==> config.mk <==
export PLATFORM = asap7
export DESIGN_NAME = decoder_scan_ctrl
export DESIGN_NICKNAME = d
export VERILOG_FILES = /design/src/rtl/decoder_scan_ctrl.sv
export SDC_FILE = /design/constraint.sdc
export NUM_CORES = 1
export LEC_CHECK = 0
export ABC_AREA = 1
export BUFFER_PORTS_ARGS = -buffer_cell BUFx2_ASAP7_75t_R
export CELL_PAD_IN_SITES_DETAIL_PLACEMENT = 0
export CELL_PAD_IN_SITES_GLOBAL_PLACEMENT = 2
export CORE_MARGIN = 1
export CORE_UTILIZATION = 39
export CORNER = BC
export CTS_CLUSTER_SIZE = 14
export DETAILED_ROUTE_END_ITERATION = 6
export PLACE_DENSITY_LB_ADDON = 0.1
export SLEW_MARGIN = 20
export SYNTH_ARGS = -nofsm -noshare
export SYNTH_HDL_FRONTEND = slang
export SYNTH_SLANG_ARGS = --single-unit
==> constraint.sdc <==
# times in ps, capacitances in fF
create_clock -name clk -period 235 [get_ports clk]
set_input_delay 35.25 -clock clk [delete_from_list [all_inputs] [get_ports clk]]
set_output_delay 35.25 -clock clk [all_outputs]
set_load 1 [all_outputs]
==> src/rtl/decoder_scan_ctrl.sv <==
// Scan sequencer for a 3-to-8 one-hot decoder: walks the enabled channels in
// ascending order, with a blanking gap (en low) before each channel's dwell window.
module decoder_scan_ctrl #(
  parameter int DWELL_W      = 8,
  parameter int BLANK_CYCLES = 2
) (
  input  logic               clk,
  input  logic               rst_n,
  input  logic               start,
  input  logic               stop,
  input  logic               one_shot,
  input  logic [DWELL_W-1:0] dwell,
  input  logic [7:0]         chan_mask,
  output logic [2:0]         addr,
  output logic               en,
  output logic               step_pulse,
  output logic               frame_done,
  output logic               busy
);

  localparam logic [1:0] S_IDLE  = 2'd0;
  localparam logic [1:0] S_BLANK = 2'd1;
  localparam logic [1:0] S_DRIVE = 2'd2;

  // One counter serves both the blanking gap and the dwell window.
  localparam int CNT_W = (DWELL_W > 4) ? DWELL_W : 4;

  logic [1:0]         state;
  logic [CNT_W-1:0]   cnt;
  logic [DWELL_W-1:0] dwell_lat;
  logic [7:0]         mask_lat;
  logic               one_shot_lat;

  logic [2:0]         lowest_in;
  logic [2:0]         lowest_lat;
  logic [2:0]         next_up;
  logic               next_found;
  logic [DWELL_W-1:0] dwell_eff;

  always_comb begin
    lowest_in  = '0;
    lowest_lat = '0;
    next_up    = '0;
    next_found = 1'b0;
    // Descending loops so the last hit is the lowest qualifying channel.
    for (int i = 7; i >= 0; i--) begin
      if (chan_mask[i]) lowest_in = 3'(i);
      if (mask_lat[i]) lowest_lat = 3'(i);
      if (mask_lat[i] && (3'(i) > addr)) begin
        next_found = 1'b1;
        next_up    = 3'(i);
      end
    end
    dwell_eff = (dwell == '0) ? DWELL_W'(1) : dwell;
  end

  always_ff @(posedge clk or negedge rst_n) begin
    if (!rst_n) begin
      state        <= S_IDLE;
      cnt          <= '0;
      dwell_lat    <= '0;
      mask_lat     <= '0;
      one_shot_lat <= 1'b0;
      addr         <= '0;
      en           <= 1'b0;
      step_pulse   <= 1'b0;
      frame_done   <= 1'b0;
      busy         <= 1'b0;
    end else begin
      step_pulse <= 1'b0;
      frame_done <= 1'b0;
      case (state)
        S_IDLE: begin
          if (start && !stop && (chan_mask != '0)) begin
            dwell_lat    <= dwell_eff;
            mask_lat     <= chan_mask;
            one_shot_lat <= one_shot;
            state        <= S_BLANK;
            addr         <= lowest_in;
            en           <= 1'b0;
            busy         <= 1'b1;
            cnt          <= CNT_W'(BLANK_CYCLES - 1);
          end
        end
        S_BLANK: begin
          if (stop) begin
            state <= S_IDLE;
            addr  <= '0;
            en    <= 1'b0;
            busy  <= 1'b0;
          end else if (cnt == '0) begin
            state      <= S_DRIVE;
            en         <= 1'b1;
            step_pulse <= 1'b1;
            cnt        <= CNT_W'(dwell_lat - 1'b1);
          end else begin
            cnt <= cnt - 1'b1;
          end
        end
        S_DRIVE: begin
          if (stop) begin
            state <= S_IDLE;
            addr  <= '0;
            en    <= 1'b0;
            busy  <= 1'b0;
          end else if (cnt == '0) begin
            en <= 1'b0;
            if (next_found) begin
              state <= S_BLANK;
              addr  <= next_up;
              cnt   <= CNT_W'(BLANK_CYCLES - 1);
            end else begin
              // Wrapped past the highest enabled channel: frame is complete.
              frame_done <= 1'b1;
              if (one_shot_lat) begin
                state <= S_IDLE;
                busy  <= 1'b0;
              end else begin
                state <= S_BLANK;
                addr  <= lowest_lat;
                cnt   <= CNT_W'(BLANK_CYCLES - 1);
              end
            end
          end else begin
            cnt <= cnt - 1'b1;
          end
        end
        default: state <= S_IDLE;
      endcase
    end
  end

endmodule

Word level (Yosys, flattened, before mapping)
Index checks and enable logic that the tools add are counted.
Word-level totals
  register bits: 34
  word-level logic and storage cells: 126
  input bits: 21
  output and inout bits: 7
Operators by class
  add/sub/neg operators: 2
  mux-type cells: 74
  $lt $le $gt $ge: 7
  equal/unequal tests: 12
  reductions and logical operators: 21
Operators by type and width (count)
  $mux 3: 29
  $mux 8: 8
  $mux 1: 27
  $pmux 8 s3: 1
  $logic_not 8->1: 2
  $sub 8x1->8 const B: 2
  $gt 3x3->1 const A: 4
  $ne 3x3->1 const B: 4
  $mux 2: 5
  $reduce_and 5->1: 2
  $logic_and 1x1->1: 9
  $pmux 3 s3: 1
  $ne 2x2->1 const B: 4
  $ne 4x4->1 const B: 2
  $reduce_bool 8->1: 1
  $gt 2x3->1 const A: 2
  $pmux 1 s3: 2
  $pmux 2 s3: 1
  $reduce_and 6->1: 1
  $reduce_and 4->1: 1
  $gt 1x3->1 const A: 1
  $reduce_and 3->1: 1
  $reduce_bool 3->1: 1
  $eq 2x1->1 const B: 1
  other kinds (4): 4

Longest topological paths before layout
Gate-level depths: netlist of run 1.
  depth after elaboration: 13
  gate-level depth with buffers: 10
  mapped depth without buffers: 10

Worst setup path before layout of run 1
No wires, ideal clock.
  kind: register to register
  start point: register cnt[0]
  end point: register addr[0]
  period minus slack after synthesis: 210.9 ps
  path buffers: 0
  data required time: 219.9 ps
  arrival time: 195.8 ps
  setup slack: 24.1 ps
  cell stages (with the launch flop): 9
  library setup time: 15.1 ps
  cell sequence: DFFASRHQNx1 > NAND2x1 > NOR3x2 > NAND3x2 > NOR2x2 > NAND2x2 > AOI21x1 > AND2x2 > AOI21x1
On the way
  cells in the longest elaborated chain, start to end: 3
Ends and longest elaborated chain
  from (decl): RTL line 29  | logic [CNT_W-1:0] cnt;
  from (signal assigned): RTL line 82  | cnt <= CNT_W'(BLANK_CYCLES - 1);
  from (signal assigned): RTL line 95  | cnt <= CNT_W'(dwell_lat - 1'b1);
  from (signal assigned): RTL line 97  | cnt <= cnt - 1'b1;
  $logic_not 8->1: RTL line 106  | end else if (cnt == '0) begin
  $ne 3x3->1 (no line)
  $reduce_and 5->1 (no line)
  to (signal assigned): RTL line 79  | addr <= lowest_in;
  to (signal assigned): RTL line 110  | addr <= next_up;
  to (signal assigned): RTL line 120  | addr <= lowest_lat;
  to (decl): RTL line 14  | output logic [2:0] addr,
Every way passes these cells.
A chain may end at the register's enable or synchronous reset.

Final worst setup path of run 1
  start point: register addr[1]
  end point: register cnt[5]
On the way
  cells in the longest elaborated chain, start to end: 13
  elaborated cells on any way between the ends: 27
  those cells by class: order compare (7); eq/ne (1); mux (11); reduce/logical (8)
Ends and longest elaborated chain
  $gt 3x3->1: RTL line 49  | if (mask_lat[i] && (3'(i) > addr)) begin
  $logic_and 1x1->1: RTL line 49
  $mux 1 (6 in a row): RTL line 49
  $mux 1 (*): RTL line 49
  $mux 8: RTL line 108  | if (next_found) begin
  $mux 8: RTL line 106
  $mux 8: RTL line 101  | if (stop) begin
  $pmux 8 s3: RTL line 72  | case (state)
  to (signal assigned): RTL line 82
  to (signal assigned): RTL line 97
  to (signal assigned): RTL line 111  | cnt <= CNT_W'(BLANK_CYCLES - 1);
Mark *: on every way between the ends. The rest lies on a longest branch, timed or not. The select of a mux whose other input is x is not followed.

==> run metrics, run 1 <==
status complete, no violations; setup violators final 0; setup TNS 0 ps; GR Layer Usage M2 between 10% and 20%; vias in the first global route around 2400; CP Launch Type flop; CTS buffer count 5; Max Cap Viol 0; Post-Syn Instances 292; endpoint class of the critical path flop; Register-to-Register Path Depth 9; drt drc 0; Max Buffers Root-to-Sink 2; routed via count 2570; area share of the largest cell type after synthesis approximately a third; Critical Path AT 249 ps; Die ar. 138.5 µm²; clock latency on the worst-skew pair 38 ps; Area growth, synth to finish 18.06%; RSZ-0062 raised after global routing no; # diodes 0; DP HPWL 558.4 µm; synthesis warning total 1; routing usage on M4 under 10%; worst hold path type input port to flop; P_leak roughly 22 nW; Placed Cells 426; Post-Syn Area per Cell 0.1274 µm²; Pwr Density approximately 37000 nW/µm²; initial core utilization about two fifths; # fillers approximately 510; Setup CP Type flop to flop; post-synthesis sequential area ratio 34.64%; Total Power 1.613 mW; Final #Nets 384; placer congestion estimate ~0.55; worst-path cell chain AOI21x1 -> NOR2x1 -> NOR2x1 -> NAND2x2 -> NOR2x2 -> NAND2x2 -> OAI21x1 -> NAND2x1 -> NAND2x1; Core Area a little over 90 µm²; #FFs+latches synth 34; grt peak-use layer M2; Synth area leader DFFASRHQNx1; Hold Path Cell Cnt 2; GRT Residual Overflow 0; CP peak stage delay 64 ps; Worst-path clk slew roughly 24 ps; Buffers on Ports 27; share of cells above drive strength 1 24.45%; CP max stage cell DFFASRHQNx1; die extent in x 11.77 µm; Slew HR between 60% and 70%; # clock sinks 34; H-tree lvl count 2; post-CTS setup buffers 0; Post-Route WL between 600 and 700 µm; synth top area cells DFFASRHQNx1 (35%), NAND2x1 (9.2%), AOI21x1 (7.2%); Slew Viols, Final 0; Peak VDD IR ~0.0063 V; Final Hold Violating Endpoints 0; IO Pins 28; number of cell rows 35; post-synthesis cell type count 33; DR pass1 iterations 3; DRT antenna net count 0; Worst Skew about 3.3 ps; Vias/cell slightly below 6; first-pass GRT wire length roughly 1.1 mm; Worst Max-Slew Pin Slew between 100 and 150 ps; Finished Layout Cells roughly 430; Iter 0 DRT Violations 56; mapped cell area about 37 µm²; Final period util 95.09%; grt M3 use between 10% and 20%; total track usage under 10%; Max Clk Rate 4475 MHz; clock tree root driver cell BUFx2; CTS tree done; chip height 11.77 µm; critical path fanouts, max 9; minimum clock period after layout between 200 and 250 ps; wire per inst 1.590 µm; worst path required time approximately 260 ps; largest net degree at the start of global routing 35
-- path summary, 6_finish.rpt --
path,start,end,slack [ps]
min in group asynchronous,rst_n,mask_lat[6],13
max in group asynchronous,rst_n,cnt[6],196
worst max-delay path,addr[1],cnt[5],12
worst min register to register,en,en,40
worst max register to register,addr[1],cnt[5],12
worst min-delay path,dwell[4],dwell_lat[4],8
-- registers in the layout (all words and copies together), names as in the netlist --
register and count:
one_shot_lat 1, dwell_lat 8, en 1, step_pulse 1
mask_lat 8, frame_done 1, state 2, busy 1
cnt 8, addr 3
-- timing repair --
item,4_1_cts,5_1_grt
hold buffers,0,0
endpoints found under the setup margin,0,4
gates resized for setup,0,1
-- critical path: cells and delay by family, from the launching register on --
kind / cells / cell delay [ps]
AOI/OAI and AO/OA: 2 / 54
DFF: 1 / 64
and+or+nand+nor: 7 / 91
-- cell families (layout without fill, tap and decap cells) --
family | Yosys count | after routing | synth area share, %
buffers and inverters | 54 | 93 | 7.367
and+or+nand+nor | 123 | 123 | 33.62
xor gates and xnor gates | 9 | 9 | 3.879
AOI/OAI and AO/OA | 71 | 71 | 20.38
DFF | 34 | 34 | 34.64
other | 1 | 34 | 0.1176
-- metrics by stage --
| step | setup slack, ps | utilization, % | area (µm²) | hold WS (ps) |
|---|---|---|---|---|
| global route | 1.948 | 47.83 | 43.93 | 5.912 |
| global placement | 12.97 | 46.84 | 43.03 | 39.89 |
| CTS | 6.335 | 47.76 | 43.87 | 7.041 |
| floorplan | 24.09 | - | 38.65 | 18.35 |
| finish | 11.53 | 47.83 | 43.93 | 8.294 |
| detailed placement | 11.58 | 46.84 | 43.03 | 40.30 |
-- routing by layer --
metal	share of wire, %	up-vias	routed length (µm)
M2	46	1418	316
M5	1.6	0	11
M4	7.7	13	53
M6	0	0	0
M1	-	1045	-
M3	45	94	309
M7	0	-	0
-- cell usage after synthesis --
| cell type | count |
|---|---|
| AND2x2 | 8 |
| AND2x4 | 2 |
| AND3x1 | 22 |
| AND4x1 | 3 |
| AO21x1 | 25 |
| AO21x2 | 1 |
| AOI211x1 | 1 |
| AOI21x1 | 23 |
| AOI22x1 | 1 |
| BUFx2 | 5 |
| BUFx6f | 1 |
| DFFASRHQNx1 | 34 |
| INVx1 | 42 |
| INVx2 | 4 |
| INVx3 | 1 |
| INVx4 | 1 |
| NAND2x1 | 39 |
| NAND2x2 | 3 |
| NAND3x1 | 4 |
| NAND3x2 | 2 |
| NOR2x1 | 26 |
| NOR2x2 | 4 |
| NOR3x1 | 3 |
| NOR3x2 | 1 |
| OA211x2 | 1 |
| OA21x2 | 3 |
| OAI21x1 | 16 |
| OR2x2 | 3 |
| OR4x1 | 2 |
| OR5x1 | 1 |
| TIEHIx1 | 1 |
| XNOR2x2 | 2 |
| XOR2x2 | 7 |
-- where the power goes --
part           leakage (nW)  switching, mW  internal (mW)
logic                  17.6          0.595          0.430
registers              3.77          0.104          0.328
clock network         0.641         0.0745         0.0817
-- layout make-up --
class | instances | area [µm²] | area share, %
Sequential cell | 34 | 12.89 | 29.34
Tie cell | 34 | 1.487 | 3.385
Tap cell | 70 | 2.041 | 4.647
Timing Repair Buffer | 37 | 2.843 | 6.472
Inverter | 48 | 2.231 | 5.078
Clock buffer | 8 | 0.8456 | 1.925
Multi-Input combinational cell | 203 | 21.59 | 49.15
-- placed cells by master, fill, tap and decap left out, types with 2 or more instances in the layout --
cell / n
INVx1: 42
NAND2x1: 38
DFFASRHQNx1: 34
TIEHIx1: 34
BUFx2: 33
NOR2x1: 26
AO21x1: 25
AOI21x1: 23
AND3x1: 22
OAI21x1: 16
BUFx3: 10
AND2x2: 8
XOR2x2: 7
INVx2: 4
NAND3x1: 4
NOR2x2: 4
NAND2x2: 4
NOR3x1: 3
AND4x1: 3
OA21x2: 3
OR2x2: 3
AND2x4: 2
NAND3x2: 2
OR4x1: 2
XNOR2x2: 2
Note: power is estimated with default switching activity, not from simulation.
==> run 2, diff against run 1 <==
--- a/config.mk
+++ b/config.mk
@@ -14,7 +14,7 @@
 export CORNER = BC
 export CTS_CLUSTER_SIZE = 14
 export DETAILED_ROUTE_END_ITERATION = 6
-export PLACE_DENSITY_LB_ADDON = 0.1
+export PLACE_DENSITY = 0.85
 export SLEW_MARGIN = 20
 export SYNTH_ARGS = -nofsm -noshare
 export SYNTH_HDL_FRONTEND = slang
==> run metrics, run 2 (synthesized netlist as in run 1, its figures left out) <==
CP Launch Type flop (unchanged); Switching Share 47.69% (was 47.92%); Area growth, synth to finish 17.99% (was 18.06%); placer congestion estimate 0.5342 (was 0.5539); reg2reg start cnt[1] (was addr[1]); Max Clk Rate 4462 MHz (was 4475 MHz); Post-Route WL 654 µm (was 690 µm); Slew HR 65.79% (was 63.49%); initial core utilization 40.51% (unchanged); Hold WS 7.112 ps (was 8.294 ps); Reg power frac 26.7% (was 26.8%); Critical Path Source cnt[1] (was addr[1]); share of cells above drive strength 1 23.97% (was 24.45%); DRT antenna net count 0 (unchanged); post-cts gate resize count 0 (unchanged); Die ar. 138.5 µm² (unchanged); most common cell after layout, fill and taps aside INVx1 (unchanged); Core Area 91.85 µm² (unchanged); vias in the first global route 2410 (was 2428); P_leak 22.15 nW (was 22.02 nW); chip height 11.77 µm (unchanged); Register-to-Register Path Depth 8 (was 9); most frequent CP cell AOI21x1; clock share of power 10.3% (was 9.7%); Cell Int Power 0.8422 mW (was 0.8398 mW); Worst-path clk slew 26 ps (was 24 ps); DP HPWL 538.2 µm (was 558.4 µm); total track usage 6.287% (was 6.527%); GRT Residual Overflow 0 (unchanged); worst hold path type input port to flop (unchanged); CTS buffer count 5 (unchanged); Worst path top cell family by delay simple AND/OR/NAND/NOR gates (unchanged); NetSw 0.7677 mW (was 0.7728 mW); reg2reg setup slack 11 ps (was 12 ps); Worst Setup EP addr[2] (was cnt[5]); CP max stage cell DFFASRHQNx1 (unchanged); Slew Viols, Final 0 (unchanged); routed via count 2477 (was 2570); minimum clock period after layout 224.1 ps (was 223.5 ps); critical path depth in cells 8 (was 9); Critical Path AT 248 ps (was 249 ps); setup TNS 0 ps (unchanged); endpoint class of the critical path flop (unchanged); CTS tree done (unchanged); Iter 0 DRT Violations 45 (was 56); Buffers on Ports 27 (unchanged); Final period util 95.36% (was 95.09%); Pwr Density 36670 nW/µm² (was 36710 nW/µm²); status complete, no violations (unchanged); DR pass1 iterations 3 (unchanged); worst path required time 259 ps (was 261 ps); critical path fanouts, max 6 (was 9); largest net degree at the start of global routing 35 (unchanged); CP peak stage delay 55 ps (was 64 ps); # diodes 0 (unchanged); fin util 47.79% (was 47.83%); top flop regs cnt (8), dwell_lat (8), mask_lat (8) (unchanged); clock latency on the worst-skew pair 39 ps (was 38 ps); Final Hold Violating Endpoints 0 (unchanged); wire per inst 1.510 µm (was 1.590 µm); first-pass GRT wire length 1.117 mm (was 1.147 mm); Min-Delay Startpoint dwell[4] (unchanged); die extent in x 11.77 µm (unchanged); Gate power share 63.0% (was 63.6%); Max Cap Viol 0 (unchanged); Setup CP Type flop to flop (unchanged); Worst Max-Slew Pin Slew 109.5 ps (was 116.8 ps); # clock sinks 34 (unchanged); H-tree lvl count 2 (unchanged); worst-path cell chain NAND2x1 -> NOR3x2 -> NAND3x2 -> NOR2x2 -> NAND2x2 -> AOI21x1 -> AND2x2 -> AOI21x1 (was AOI21x1 -> NOR2x1 -> NOR2x1 -> NAND2x2 -> NOR2x2 -> NAND2x2 -> OAI21x1 -> NAND2x1 -> NAND2x1); Worst Skew 3.963 ps (was 3.325 ps); CP bufs+invs 0 (unchanged); worst r2r dst addr[2] (was cnt[5]); Vias/cell 5.721 (was 5.922); RSZ-0062 raised after global routing no (unchanged); clock tree root driver cell BUFx2 (unchanged); Max Buffers Root-to-Sink 2 (unchanged); number of cell rows 35 (unchanged); setup violators final 0 (unchanged); drt drc 0 (unchanged); IO Pins 28 (unchanged); most frequent cells in the layout INVx1 (42), NAND2x1 (39), DFFASRHQNx1 (34), TIEHIx1 (34), BUFx2 (32) (was INVx1 (42), NAND2x1 (38), DFFASRHQNx1 (34), TIEHIx1 (34), BUFx2 (33)); Peak VDD IR 0.006131 V (was 0.006349 V); Final #Nets 383 (was 384)
[run 2: cell types whose count changed in the layout (fill, tap and decap cells not counted), sizes merged]
cell	change
INV	+1
BUF	-2
[run 2: area by class of cell]
class	instances	area, µm²
clock buffer	7	0.8311
clock inverter	1	0.07290
fill	525	47.95
inverter	48	2.231
multi-input combinational	203	21.53
sequential	34	12.89
tap	70	2.041
tie	34	1.487
timing repair buffer	36	2.814
[run 2: worst reg2reg max path: cells and delay by family, from the launching register on]
kind | cells | stage delay (ps)
AO/OA/AOI/OAI | 2 | 29
flip-flops | 1 | 55
AND/OR/NAND/NOR | 6 | 126
[run 2: worst min-delay path by stage]
stage                   endpoint  slack [ps]  depth (start not counted)
floorplan                addr[0]          18                          0
global placement              en          41                          1
detailed placement            en          41                          1
CTS                 dwell_lat[5]           6                          2
global route        dwell_lat[4]           4                          2
finish              dwell_lat[4]           7                          2
[run 2: repair_timing]
item,4_1_cts,5_1_grt
endpoints found under the setup margin,0,6
endpoints found under the hold margin,0,0
setup buffers,0,1
hold buffers,0,0
[run 2: metrics by stage]
step	std cells	instance area [µm²]	worst slack, ps	total power [mW]
after CTS	432	43.75	10.03	1.613
after global placement	424	42.85	14.55	1.444
final	433	43.90	10.90	1.610
after global routing	433	43.90	2.971	1.686
after floorplan	325	38.65	24.09	1.321
after detailed placement	424	42.85	13.79	1.450
[run 2: metal layers]
layer / wire (µm) / vias up / share of wire (%) / GRT usage, %
M2: 302 / 1330 / 46 / 16.13
M4: 49 / 11 / 7.5 / 2.075
M5: 12 / 0 / 1.8 / 1.452
M1: - / 1042 / - / -
M3: 289 / 94 / 44 / 11.27
M6: 0 / 0 / 0 / 0
M7: 0 / - / 0 / 0
[run 2: power by group through the flow]
stage / clock network (mW) / registers [mW] / logic (mW)
6_report: 0.166 / 0.430 / 1.01
2_1_floorplan: 0 / 0.436 / 0.885
5_1_grt: 0.176 / 0.438 / 1.07
3_5_place_dp: 0 / 0.443 / 1.01
3_3_place_gp: 0 / 0.443 / 1.00
4_1_cts: 0.169 / 0.437 / 1.01
==> run 3, diff against run 2 <==
--- a/config.mk
+++ b/config.mk
@@ -10,11 +10,12 @@
 export CELL_PAD_IN_SITES_DETAIL_PLACEMENT = 0
 export CELL_PAD_IN_SITES_GLOBAL_PLACEMENT = 2
 export CORE_MARGIN = 1
-export CORE_UTILIZATION = 39
+export CORE_UTILIZATION = 40
 export CORNER = BC
+export CTS_BUF_LIST = BUFx8_ASAP7_75t_R
 export CTS_CLUSTER_SIZE = 14
 export DETAILED_ROUTE_END_ITERATION = 6
-export PLACE_DENSITY = 0.85
+export PLACE_DENSITY = 0.87
 export SLEW_MARGIN = 20
 export SYNTH_ARGS = -nofsm -noshare
 export SYNTH_HDL_FRONTEND = slang
==> run metrics, run 3 (synthesized netlist as in run 1, its figures left out) <==
Final period util 94.80% (was 95.36%); critical path fanouts, max 7 (was 6); Max Cap Viol 0 (unchanged); Max Clk Rate 4489 MHz (was 4462 MHz); clock latency on the worst-skew pair 37 ps (was 39 ps); CTS buffer count 5 (unchanged); # diodes 0 (unchanged); grt M3 use 12.53% (was 11.27%); Final Hold Violating Endpoints 0 (unchanged); Vias/cell 5.866 (was 5.721); die extent in x 11.64 µm (was 11.77 µm); CP bufs+invs 0 (unchanged); wire per inst 1.561 µm (was 1.510 µm); status complete, no violations (unchanged); RSZ-0062 raised after global routing no (unchanged); Peak VDD IR 0.006036 V (was 0.006131 V); placer congestion estimate 0.5493 (was 0.5342); setup TNS 0 ps (unchanged); Setup CP Type flop to flop (unchanged); clock tree root driver cell BUFx8 (was BUFx2); worst-path cell chain NAND2x2 -> NOR3x2 -> NAND3x2 -> NOR2x2 -> NAND2x2 -> AOI21x1 -> AND2x2 -> AOI21x1 (was NAND2x1 -> NOR3x2 -> NAND3x2 -> NOR2x2 -> NAND2x2 -> AOI21x1 -> AND2x2 -> AOI21x1); DP HPWL 544 µm (was 538.2 µm); CP max stage cell DFFASRHQNx1 (unchanged); Buffers on Ports 27 (unchanged); minimum clock period after layout 222.8 ps (was 224.1 ps); CP peak stage delay 54 ps (was 55 ps); routing usage on M4 1.951% (was 2.075%); Post-Route WL 676 µm (was 654 µm); DRT antenna net count 0 (unchanged); Worst Max-Slew Pin Slew 114.1 ps (was 109.5 ps); Total Power 1.653 mW (was 1.610 mW); CP Launch Type flop (unchanged); Pwr Density 37420 nW/µm² (was 36670 nW/µm²); share of cells above drive strength 1 24.24% (was 23.97%); most common cell after layout, fill and taps aside INVx1 (unchanged); first-pass GRT wire length 1.147 mm (was 1.117 mm); Final #Nets 383 (unchanged); routed via count 2540 (was 2477); CTS tree done (unchanged); Worst Skew 2.331 ps (was 3.963 ps); H-tree lvl count 2 (unchanged); Worst-path clk slew 13 ps (was 26 ps); Critical Path AT 244 ps (was 248 ps); initial core utilization 40.96% (was 40.51%); Post-CTS Hold Fix Bufs 0 (unchanged); endpoint class of the critical path flop (unchanged); # clock sinks 34 (unchanged); worst path required time 257 ps (was 259 ps); grt peak-use layer M2 (unchanged); GRT Residual Overflow 0 (unchanged); Area growth, synth to finish 18.77% (was 17.99%); Die ar. 135.6 µm² (was 138.5 µm²); Slew Viols, Final 0 (unchanged); Critical Path Source cnt[1] (unchanged); P_leak 22.33 nW (was 22.15 nW); total track usage 6.576% (was 6.287%); DR pass1 iterations 3 (unchanged); Min-Delay Startpoint dwell[7] (was dwell[4]); vias in the first global route 2478 (was 2410); largest net degree at the start of global routing 35 (unchanged); setup violators final 0 (unchanged); Iter 0 DRT Violations 24 (was 45); GR Layer Usage M2 15.90% (was 16.13%); top flop regs cnt (8), dwell_lat (8), mask_lat (8) (unchanged); drt drc 0 (unchanged); number of cell rows 35 (unchanged); Max Buffers Root-to-Sink 2 (unchanged); Worst path top cell family by delay simple AND/OR/NAND/NOR gates (unchanged); chip height 11.64 µm (was 11.77 µm); worst hold path type input port to flop (unchanged); IO Pins 28 (unchanged); reg2reg start cnt[1] (unchanged); most frequent cells in the layout INVx1 (42), NAND2x1 (38), DFFASRHQNx1 (34), TIEHIx1 (34), BUFx2 (27) (was INVx1 (42), NAND2x1 (39), DFFASRHQNx1 (34), TIEHIx1 (34), BUFx2 (32)); Slew HR 64.36% (was 65.79%); Core Area 90.83 µm² (was 91.85 µm²)
-- run 3: cell types whose count changed in the layout (fill, tap and decap cells not counted) --
cell / before / now
INVx3: 2 / 1
BUFx6f: 1 / 0
INVx4: 1 / 2
INVx2: 4 / 5
BUFx12: 2 / 0
NAND2x1: 39 / 38
BUFx3: 8 / 9
NAND2x2: 3 / 4
BUFx8: 0 / 6
BUFx2: 32 / 27
-- run 3: final timing paths --
| path | endpoint | slack [ps] | cells past startpoint |
|---|---|---|---|
| setup / recovery | addr[2] | 12 | 8 |
| hold / removal | dwell_lat[7] | 11 | 2 |
| setup reg to reg | addr[2] | 12 | 8 |
| hold reg to reg | en | 41 | 1 |
| max in group asynchronous | addr[1] | 194 | 1 |
| min in group asynchronous | cnt[4] | 18 | 1 |
-- run 3: metal layers --
layer,up-vias,wire length [µm]
M7,-,0
M5,0,15
M4,12,46
M3,91,311
M6,0,0
M2,1395,303
M1,1042,-
-- run 3: layout make-up --
cell class	instances	area, µm²
clock buffer	6	1.050
multi-input combinational	203	21.59
clock inverter	2	0.1458
inverter	48	2.231
timing repair buffer	36	2.756
fill	534	46.64
sequential	34	12.89
tap	70	2.041
tie	34	1.487
-- run 3: per-stage QoR --
stage | utilization (%) | cell area (µm²) | setup WS [ps] | hold slack [ps] | instances
after global routing | 48.65 | 44.19 | 2.908 | 11.18 | 433
after floorplan | - | 38.65 | 24.09 | 18.35 | 325
final | 48.65 | 44.19 | 12.22 | 11.17 | 433
after CTS | 48.59 | 44.13 | 6.445 | 11.66 | 433
after global placement | 47.27 | 42.94 | 10.82 | 40.07 | 425
after detailed placement | 47.27 | 42.94 | 8.721 | 40.38 | 425
-- run 3: power by group --
group / internal (mW) / leakage [nW] / switching [mW] / total, mW
registers: 0.330 / 3.77 / 0.104 / 0.434
clock network: 0.119 / 1.01 / 0.0852 / 0.204
logic: 0.425 / 17.5 / 0.590 / 1.02
total: 0.874 / 22.3 / 0.780 / 1.65
-- run 3: what timing repair did --
item                                    CTS  global route
endpoints found under the hold margin     0             0
setup buffers                             0             0
resized for setup                         0             1
endpoints found under the setup margin    0             3
-- run 3: worst register-to-register path, stage delays in order, from the launching register on --
cell and delay, ps:
DFFASRHQNx1 54, NAND2x2 22, NOR3x2 18, NAND3x2 19
NOR2x2 17, NAND2x2 16, AOI21x1 24, AND2x2 30
AOI21x1 9
